==> src/rtl/stc0_ingress_pkg.sv <==
// stc0_ingress_pkg: shared types and defaults for the stc0 ingress arbiter
package stc0_ingress_pkg;
    typedef enum logic {IDLE, BUSY} state_t;
    localparam int NUM_REQ = 2;
    typedef logic [$clog2(NUM_REQ)-1:0] req_idx_t;
    localparam req_idx_t REQ0 = req_idx_t'(0);
    localparam req_idx_t REQ1 = req_idx_t'(1);
    localparam int STALL_MAX_DEF = 16;
    localparam int STALL_W_DEF = 8;
    localparam int ABORT_W_DEF = 8;
endpackage

==> src/rtl/stc0_stall_wdt.sv <==
// stc0_stall_wdt: idle-cycle watchdog, fires on the MAX-th consecutive increment
module stc0_stall_wdt
    import stc0_ingress_pkg::*;
#(
    parameter int MAX = STALL_MAX_DEF,
    parameter int W = STALL_W_DEF
) (
    input  logic clk,
    input  logic rst,
    input  logic clr,
    input  logic inc,
    output logic fire
);
    logic [W-1:0] cnt;
    assign fire = (MAX != 0) && inc && !clr && (cnt == W'(MAX - 1));
    always_ff @(posedge clk or posedge rst)
        if (rst) cnt <= '0;
        else if (clr || fire) cnt <= '0;
        else if (inc && cnt != '1) cnt <= cnt + W'(1);
endmodule

==> src/rtl/stc0_ingress_arb.sv <==
// stc0_ingress_arb: packet-granular round-robin arbiter onto the stc0_core ingress byte port
module stc0_ingress_arb
    import stc0_ingress_pkg::*;
#(
    parameter int DATA_W = 8,
    parameter int STALL_MAX = STALL_MAX_DEF,
    parameter int STALL_W = STALL_W_DEF,
    parameter int ABORT_W = ABORT_W_DEF
) (
    input  logic                ClkIngress,
    input  logic                ARst,
    input  logic                R0Valid,
    input  logic [DATA_W-1:0]   R0Data,
    input  logic                R0Last,
    output logic                R0Ready,
    input  logic                R1Valid,
    input  logic [DATA_W-1:0]   R1Data,
    input  logic                R1Last,
    output logic                R1Ready,
    output logic                IValid,
    output logic [DATA_W-1:0]   ID,
    output logic [NUM_REQ-1:0]  Owner,
    output logic                StallErr,
    output logic [ABORT_W-1:0]  AbortCnt
);
    state_t   state;
    req_idx_t ptr;
    logic     busy, acc0, acc1, acc_last, grant1, fire;
    assign busy = state == BUSY;
    assign R0Ready = busy && Owner[0];
    assign R1Ready = busy && Owner[1];
    assign acc0 = R0Valid && R0Ready;
    assign acc1 = R1Valid && R1Ready;
    assign acc_last = (acc0 && R0Last) || (acc1 && R1Last);
    assign grant1 = R1Valid && (!R0Valid || ptr == REQ1);
    // Any cycle the owner has nothing to offer counts as stall time
    stc0_stall_wdt #(.MAX(STALL_MAX), .W(STALL_W)) u_wdt (
        .clk  (ClkIngress),
        .rst  (ARst),
        .clr  (!busy || acc0 || acc1),
        .inc  (busy && !acc0 && !acc1),
        .fire (fire)
    );
    always_ff @(posedge ClkIngress or posedge ARst)
        if (ARst) begin
            state <= IDLE;
            Owner <= '0;
            ptr <= REQ0;
            IValid <= 1'b0;
            ID <= '0;
            StallErr <= 1'b0;
            AbortCnt <= '0;
        end else begin
            IValid <= acc0 || acc1;
            if (acc0 || acc1) ID <= acc0 ? R0Data : R1Data;
            StallErr <= fire;
            if (fire && AbortCnt != '1) AbortCnt <= AbortCnt + ABORT_W'(1);
            if (!busy && (R0Valid || R1Valid)) begin
                state <= BUSY;
                Owner <= grant1 ? 2'b10 : 2'b01;
            end else if (busy && (acc_last || fire)) begin
                state <= IDLE;
                Owner <= '0;
                ptr <= Owner[0] ? REQ1 : REQ0;
            end
        end
endmodule
==> config.mk <==
export PLATFORM = ihp-sg13g2
export DESIGN_NAME = stc0_ingress_arb
export DESIGN_NICKNAME = d
export VERILOG_FILES = /design/src/rtl/stc0_ingress_pkg.sv /design/src/rtl/stc0_stall_wdt.sv /design/src/rtl/stc0_ingress_arb.sv
export SDC_FILE = /design/constraint.sdc
export NUM_CORES = 1
export LEC_CHECK = 0
export BUFFER_PORTS_ARGS = -buffer_cell sg13g2_buf_2
export CAP_MARGIN = 10
export CORE_MARGIN = 20
export CORE_UTILIZATION = 45
export CTS_CLUSTER_SIZE = 7
export DETAILED_ROUTE_END_ITERATION = 8
export HOLD_SLACK_MARGIN = 0.03
export PLACE_DENSITY = 0.69
export SYNTH_ARGS = -nofsm -noshare
export SYNTH_HDL_FRONTEND = slang
export SYNTH_SLANG_ARGS = --single-unit
==> constraint.sdc <==
create_clock -name ClkIngress -period 2.31 [get_ports ClkIngress]
set_clock_uncertainty 0.1 [all_clocks]
set_input_delay 0 -clock ClkIngress [delete_from_list [all_inputs] [get_ports ClkIngress]]
set_output_delay 0 -clock ClkIngress [all_outputs]
set_load 0.05 [all_outputs]
After elaboration in Yosys (flattened, before gate mapping) --
Cells that the tools add are included.
Operators by class: reduce and logical (&&, ||, !) cells 31, multiply operators 0, add/subtract/negate cells 2, shift operators 0, order comparisons 0, div/mod/pow operators 0, bitwise operators 1, eq/ne operators 3, muxes and demuxes 9
Operators by type and width (count):
- $mux W8 | 3
- $add A8 B1 Y8 const B | 2
- $ne A8 B8 Y1 const B | 2
- $logic_and A1 B1 Y1 | 15
- $eq A8 B4 Y1 const B | 1
- $logic_or A1 B1 Y1 | 8
- $mux W2 | 3
- $logic_not A1 Y1 | 5
- $reduce_bool A2 Y1 | 2
- $mux W1 | 3
- $reduce_and A2 Y1 | 1
- $not A1 Y1 | 1
Storage, ports and cells: flip-flop bits (word level) 30, memories kept 0, output and inout port bits 22, word-level logic and storage cells 54, RAM bits 0, ROM bits 0, input bits 22, bits in latches 0

Logic depth before layout (Yosys ltp) --
Gate-level depths: netlist of run 1.
word-level depth 11, mapped depth 5, gate-level depth less buffers 5

Modules after synthesis --
From an unflattened synthesis of run 1, not the netlist that was laid out.
Unflattened totals: cell total of the unflattened synthesis 150, area total of the unflattened synthesis 2750.5 sq um
Modules (own cells, without submodules):
- stc0_ingress_arb | seq. area each 1077.8 sq um, area each 1939.5 sq um, cells an instance 98, instances 1
- stc0_stall_wdt | seq. area each 391.9 sq um, area each 811.0 sq um, cells an instance 52, instances 1

Worst setup path before layout of run 1 --
OpenSTA, ideal clock, no wires.
path kind register to register, from register Owner[1], to register ID[0], setup time 122 ps, data required time 2088 ps, stages on the path, launching flop included 6, path slack 960 ps, buffers on the path 1, period minus slack after synthesis 1350 ps, data arrival time 1129 ps, path through dfrbpq_1 > and2_1 > nand2_1 > buf_1 > mux2_1 > mux2_1
Between the ends: word-level cells in the longest chain between the ends 3
RTL lines:
- start, declared | line stc0_ingress_arb.sv:22 | output logic [NUM_REQ-1:0] Owner,
- start signal, assigned | line stc0_ingress_arb.sv:60 | Owner <= grant1 ? 2'b10 : 2'b01;
- $logic_and A1 B1 Y1 | line stc0_ingress_arb.sv:31 | assign R1Ready = busy && Owner[1];
- via R1Ready | line stc0_ingress_arb.sv:19 | output logic R1Ready,
- $logic_and A1 B1 Y1 | line stc0_ingress_arb.sv:33 | assign acc1 = R1Valid && R1Ready;
- $logic_or A1 B1 Y1 | line stc0_ingress_arb.sv:55 | if (acc0 || acc1) ID <= acc0 ? R0Data : R1Data;
- end signal, assigned | line stc0_ingress_arb.sv:55
- end, declared | line stc0_ingress_arb.sv:21 | output logic [DATA_W-1:0] ID,
The timed path passes the listed nets, and every way through them passes these cells. A chain may end at the register's enable or synchronous reset.

Worst setup path in the final report of run 1 --
from register state (netlist: busy), to register ID[0]
Between the ends: word-level cells in the longest chain between the ends 3, elaborated cells on any way between the ends 6, those cells by class mux (1); reduce/logical (5)
RTL lines:
- start, declared | line stc0_ingress_arb.sv:26 | state_t state;
- start signal, assigned | line stc0_ingress_arb.sv:46 | state <= IDLE;
- start signal, assigned | line stc0_ingress_arb.sv:59 | state <= BUSY;
- start signal, assigned | line stc0_ingress_arb.sv:62 | state <= IDLE;
- $logic_and A1 B1 Y1 (on tied branches) | line stc0_ingress_arb.sv:30, stc0_ingress_arb.sv:31
- $logic_and A1 B1 Y1 (on tied branches) | line stc0_ingress_arb.sv:32, stc0_ingress_arb.sv:33
- $mux W8 or $logic_or A1 B1 Y1 (tied branches) | line stc0_ingress_arb.sv:55
Parallel ways exist; a longest one is shown, timed or not.

==> summary.md, run 1 <==
| Metric | Value |
|---|---|
| Full die area | approximately 0.013 mm^2 |
| Worst Tran Pin Value | ~0.29 ns |
| Gr busiest metal | Metal2 |
| Slew margin rel. | approximately 88% |
| Clock sinks | 30 |
| Vias in the first global route | between 1k and 1.5k |
| Post-Syn Area | 0.00256 mm^2 |
| Non-Filler Instances | around 210 |
| CTS Root Cell | buf_4 |
| CP max FO | 8 |
| GR Layer Usage Metal2 | between 10% and 20% |
| Hold Slack | ~0.047 ns |
| Routed WL | 5070 um |
| Synth warn | 1 |
| Status | completed |
| Io pins | 44 |
| GP Congestion | around 0.56 |
| Area growth syn-to-layout | 35.6% |
| Largest net degree at the start of global routing | 9 |
| Antenna cells | 0 |
| Clock transition at path regs | 0.04 ns |
| Filler cells | roughly 250 |
| Row Count | 19 |
| Kind of critical path | reg2reg |
| Max-fanout violation count | 0 |
| Final worst-path setup slack | 0.634 ns |
| # DRC | 0 |
| Peak supply drop | a little under 3000 uV |
| Hpwl dp | 3760 um |
| Final hold viol count | 0 |
| Worst setup slack for register-to-register paths | roughly 0.63 ns |
| Clock Latency Late Sink | 0.22 ns |
| Critical path startpoint category | flop |
| Fmax | 597 MHz |
| Die height | 115 um |
| Metal4 wire length | approximately 16 um |
| Post-synthesis sequential area ratio | 57.4% |
| Final TNS setup | 0 ns |
| Crit end category | flop |
| Most common cell after layout, fill and taps aside | buf_2 |
| # port buffers | 43 |
| Max Cap Violations | 0 |
| Yosys cell types | 23 |
| Gate Count Post-Synth | between 100 and 150 |
| Hold buffer count at cts | 21 |
| CTS buffer count | 9 |
| First-pass GRT wire length | just under 8000 um |
| RSZ-0062 raised after global routing | false |
| CTS tree | done |
| Die X-Extent | roughly 120 um |
| Metal4 usage | 0% |
| Synth area leader | dfrbpq_1 |
| Remaining antenna violation count | 0 |
| Synth top area cells | dfrbpq_1 57%, mux2_1 13%, nand4_1 4.2%, xnor2_1 3.4%, nand3_1 2.8% |
| Pleak | ~150 nW |
| Metal3 WL | approximately 2500 um |
| Metal2 WL | ~2600 um |
| Vias | approximately 1.2k |
| Area of the multi-input gates | ~0.0011 mm^2 |
| Final core utilization | between 60% and 70% |
| DR WL/cell | 24.7 um |
| Synthesized flop and latch total | 30 |
| Hold Crit Class | in2reg |
| CP arrival | ~1.7 ns |
| Core area | about 0.0054 mm^2 |
| Fraction of layout cells with a size suffix above 1 | 26.8% |
| Place WS | ~0.93 ns |
| GRT overflow | 0 |
| Synth Flop Type | dfrbpq_1 |
| Commonest non-fill, non-tap cells in the layout | 43 x buf_2, 30 x dfrbpq_1, 21 x dlygate4sd3_1 |
| PD cells | approximately 530 mW/mm^2 |
| Setup violators final | 0 |
| Dpl cells | about 170 |
| Fin crit period | 1.68 ns |
| Total track usage | under 10% |
| Clock Path Buffers | 2 |
| GR Util Metal3 | 9.61% |
| Post-CTS setup buffer count | 0 |
| Final period utilization | just over 70% |
| Slew Viols, Final | 0 |
| Synth top area share | 57.4% |
| H-tree levels | 3 |
| Initial antenna violation count | 0 |
| Starting density of the core | ~48% |
| Final #Nets | 227 |
| Pre-Repair DR Iteration Count | 4 |
| CP required | approximately 2.3 ns |
| DR iter-0 viols | 49 |
| N_taps | 0 |
| FF+latch area | approximately 0.0015 mm^2 |
| # resized after CTS | 0 |
| Avg Cell Area, Syn | 20.5 um^2 |
| DR vias/cell | roughly 5.8 |
| Synthesized net count | ~150 |
## synth_stat cells, types with 2 or more instances
library cell and n:
and4_1 2, a22oi_1 2, a21oi_1 3, nor2_1 8, nand4_1 10, dfrbpq_1 30, nand3_1 8, nand2b_1 3
xnor2_1 6, nor3_1 5, nand2_1 7, o21ai_1 3, a21o_1 2, and2_1 4, inv_1 3, nor2b_1 3
buf_1 2, mux2_1 19
## metrics by stage
| stage | power (mW) | cell area [um^2] |
|---|---|---|
| CTS | 1.85 | 3470 |
| global placement | 1.46 | 2990 |
| floorplan | 1.31 | 2560 |
| global route | 1.92 | 3470 |
| detailed placement | 1.47 | 2990 |
| finish | 1.85 | 3470 |
## state kept, by name (all words and copies together) (netlist names)
register and count:
ID 8, u_wdt.cnt 8, IValid 1, ptr 1
StallErr 1, AbortCnt 8, Owner 2, busy 1
## cell type report
class                   instances  area share (%)
inverters                       4           0.784
flip-flops and latches         30            42.3
repair buffers                 71            22.6
clock inverters                 2           0.313
multi-input cells              89            30.3
clock buffers                   9            3.76
## per-layer routing
metal / vias up / part of all wire [%]
Metal1: 637 / -
Metal2: 541 / 51
Metal3: 6 / 48
Metal5: - / 0
Metal4: 0 / 0.32
## worst paths after layout
kind,to,cells after the start,start
max in group asynchronous,u_wdt.cnt[7]$_DFFE_PP0P_,5,ARst
min in group asynchronous,ID[7]$_DFFE_PP0P_,3,ARst
setup reg to reg,ID[0]$_DFFE_PP0P_,7,busy$_DFFE_PP0P_
hold / removal,busy$_DFFE_PP0P_,4,R1Last
setup / recovery,ID[0]$_DFFE_PP0P_,7,busy$_DFFE_PP0P_
hold reg to reg,AbortCnt[5]$_DFFE_PP0P_,1,AbortCnt[5]$_DFFE_PP0P_
## where the power goes
group,total (mW),internal (mW),switching (mW)
combinational,0.641,0.314,0.327
sequential,0.938,0.882,0.0561
clock,0.267,0.145,0.122
total,1.85,1.34,0.506
## cells by family after synthesis
kind of cell | Yosys count | synth area share [%]
multiplexers | 19 | 13.5
AO/OA/AOI/OAI | 10 | 3.96
flip-flops | 30 | 57.4
XOR/XNOR | 7 | 3.97
buffers and inverters | 6 | 1.63
AND/OR/NAND/NOR | 53 | 19.6
## worst max-delay path, stage by stage, from the launching register on
cell           delay (ns)
dfrbpq_1             0.18
buf_1                0.14
and2_1               0.15
nand2_1              0.11
buf_1                0.22
mux2_1               0.18
mux2_1               0.11
dlygate4sd3_1        0.38
Note: power is estimated with default switching activity, not from simulation.
==> run 2, diff against run 1 <==
==> constraint.sdc (replaced) <==
create_clock -name ClkIngress -period 1.7 [get_ports ClkIngress]
set_clock_uncertainty 0.1 [all_clocks]
set_input_delay 0 -clock ClkIngress [delete_from_list [all_inputs] [get_ports ClkIngress]]
set_output_delay 0 -clock ClkIngress [all_outputs]
set_load 0.05 [all_outputs]
==> run 2 against run 1 <==
Core utilization is 0.34 points higher. Clock power is 34% higher. Via count is 0.68% higher. Routed wire length is 1.5% lower. Power is 36% higher. Setup slack worse by 0.52 ns. Register-to-register slack worse by 0.52 ns. Critical endpoint is now busy$_DFFE_PP0P_. Clock-buffer cell count stayed put. Sequential share of layout area is 0.22 points lower. Die area stayed put. Critical path type unchanged.
==> summary.md, run 2 (synthesis results as in run 1) <==
| Metric | Value |
|---|---|
| Routed WL | about 5000 um |
| DR iter-0 viols | 37 |
| Final #Nets | 228 |
| RSZ-0062 raised after global routing | false |
| Most common cell after layout, fill and taps aside | buf_2 |
| Final period utilization | 93.6% |
| N_taps | 0 |
| Place WS | around 0.29 ns |
| CTS buffer count | 9 |
| Pleak | ~150 nW |
| H-tree levels | 3 |
| Final total power | 2.52 mW |
| Max-fanout violation count | 0 |
| # DRC | 0 |
| Hold buffer count at cts | 22 |
| Peak supply drop | about 4300 uV |
| Status | completed |
| Hpwl dp | 3710 um |
| RR Endpoint | busy$_DFFE_PP0P_ |
| Worst hold stages | 4 |
| Die X-Extent | roughly 120 um |
| Critical path startpoint category | flop |
| GP Congestion | 0.573 |
| Full die area | ~0.013 mm^2 |
| Top Layer Used | Metal4 |
| Post-CTS setup buffer count | 0 |
| DR WL/cell | between 20 and 25 um |
| Final hold viol count | 0 |
| DR vias/cell | around 5.8 |
| Area growth syn-to-layout | 36.3% |
| Worst Tran Pin Value | between 0.3 and 0.4 ns |
| Metal3 WL | 2420 um |
| Clock transition at path regs | around 0.04 ns |
| Hold Slack | around 0.071 ns |
| First-pass GRT wire length | slightly below 8000 um |
| Metal2 WL | approximately 2500 um |
| CTS Root Cell | buf_4 |
| Clock Latency Late Sink | 0.22 ns |
| Vias in the first global route | around 1.3k |
| # port buffers | 43 |
| Row Count | 19 |
| Hold Crit Class | in2reg |
| Starting density of the core | 47.6% |
| Design area | 0.00349 mm^2 |
| Setup violators final | 0 |
| Placement Cell Area | 0.00299 mm^2 |
| Worst setup slack for register-to-register paths | roughly 0.11 ns |
| Metal4 wire length | 57 um |
| Commonest non-fill, non-tap cells in the layout | 44 x buf_2, 30 x dfrbpq_1, 22 x dlygate4sd3_1 |
| Initial antenna violation count | 0 |
| Kind of critical path | reg2reg |
| Hold Path Sink | Owner[1]$_DFFE_PP0P_ |
| Die height | ~120 um |
| Vias | between 1k and 1.5k |
| Slew Viols, Final | 0 |
| PD cells | 721 mW/mm^2 |
| Crit end category | flop |
| # resized after CTS | 0 |
| Slew margin rel. | ~87% |
| Fraction of layout cells with a size suffix above 1 | a little over a quarter |
| GRT overflow | 0 |
| CP max FO | 5 |
| Final worst-path setup slack | between 0.1 and 0.15 ns |
| CP required | around 1.7 ns |
| Clock Path Buffers | 2 |
| CTS tree | done |
| Largest net degree at the start of global routing | 9 |
| Fin crit period | ~1.6 ns |
| Biggest regs | AbortCnt x8, ID x8, u_wdt.cnt x8 |
| Antenna cells | 0 |
| Fmax | roughly 630 MHz |
| Max Cap Violations | 0 |
| R2R depth | 5 |
| Pre-Repair DR Iteration Count | 4 |
| Core area | 0.00538 mm^2 |
| Worst R2R Start | u_wdt.cnt[1]$_DFFE_PP0P_ |
| Final TNS setup | 0 ns |
| Remaining antenna violation count | 0 |
| Total track usage | 5.38% |
| Io pins | between 40 and 50 |
| CP arrival | roughly 1.6 ns |
| Clock sinks | 30 |
| Min-delay src | R1Last |
[run 2: cell count changes in the layout (fill, tap and decap cells not counted), sizes merged]
| cell | delta |
|---|---|
| dlygate4sd3 | +1 |
[run 2: where the power goes]
group          total [mW]  internal [mW]  switching (mW)
registers            1.28           1.20          0.0793
clock network       0.357          0.196           0.160
logic               0.880          0.434           0.447
[run 2: routing by layer]
layer | up-vias | GRT usage (%)
Metal1 | 635 | -
Metal2 | 541 | 13.3
Metal3 | 16 | 8.77
Metal4 | 0 | 0
Metal5 | - | 0
[run 2: worst max-delay path by stage]
stage	slack, ns	depth (start not counted)	to	startpoint
final	0.11	5	busy$_DFFE_PP0P_	u_wdt.cnt[1]$_DFFE_PP0P_
after global routing	0.03	6	ID[3]$_DFFE_PP0P_	busy$_DFFE_PP0P_
after CTS	0.12	6	ID[2]$_DFFE_PP0P_	busy$_DFFE_PP0P_
after detailed placement	0.29	5	AbortCnt[6]$_DFFE_PP0P_	u_wdt.cnt[1]$_DFFE_PP0P_
after global placement	0.35	5	AbortCnt[6]$_DFFE_PP0P_	u_wdt.cnt[1]$_DFFE_PP0P_
after floorplan	0.35	5	ID[0]$_DFFE_PP0P_	Owner[1]$_DFFE_PP0P_
[run 2: critical path: stages (launching register included)]
cell and delay, ns:
dfrbpq_1 0.23, and4_2 0.23, nand4_1 0.30, nand3_1 0.17, nor2_1 0.06, dlygate4sd3_1 0.38
[run 2: cell type report]
| cell class | count | area (um^2) |
|---|---|---|
| clock buffer | 9 | 131 |
| clock inverter | 2 | 10.9 |
| fill | 255 | 1890 |
| inverter | 4 | 27.2 |
| multi-input combinational | 89 | 1050 |
| sequential | 30 | 1470 |
| timing repair buffer | 72 | 802 |
[run 2: metrics by stage]
stage	instances	utilization, %
floorplan	125	-
global placement	173	55.6
detailed placement	173	55.6
CTS	206	64.9
global route	206	64.9
finish	206	64.9
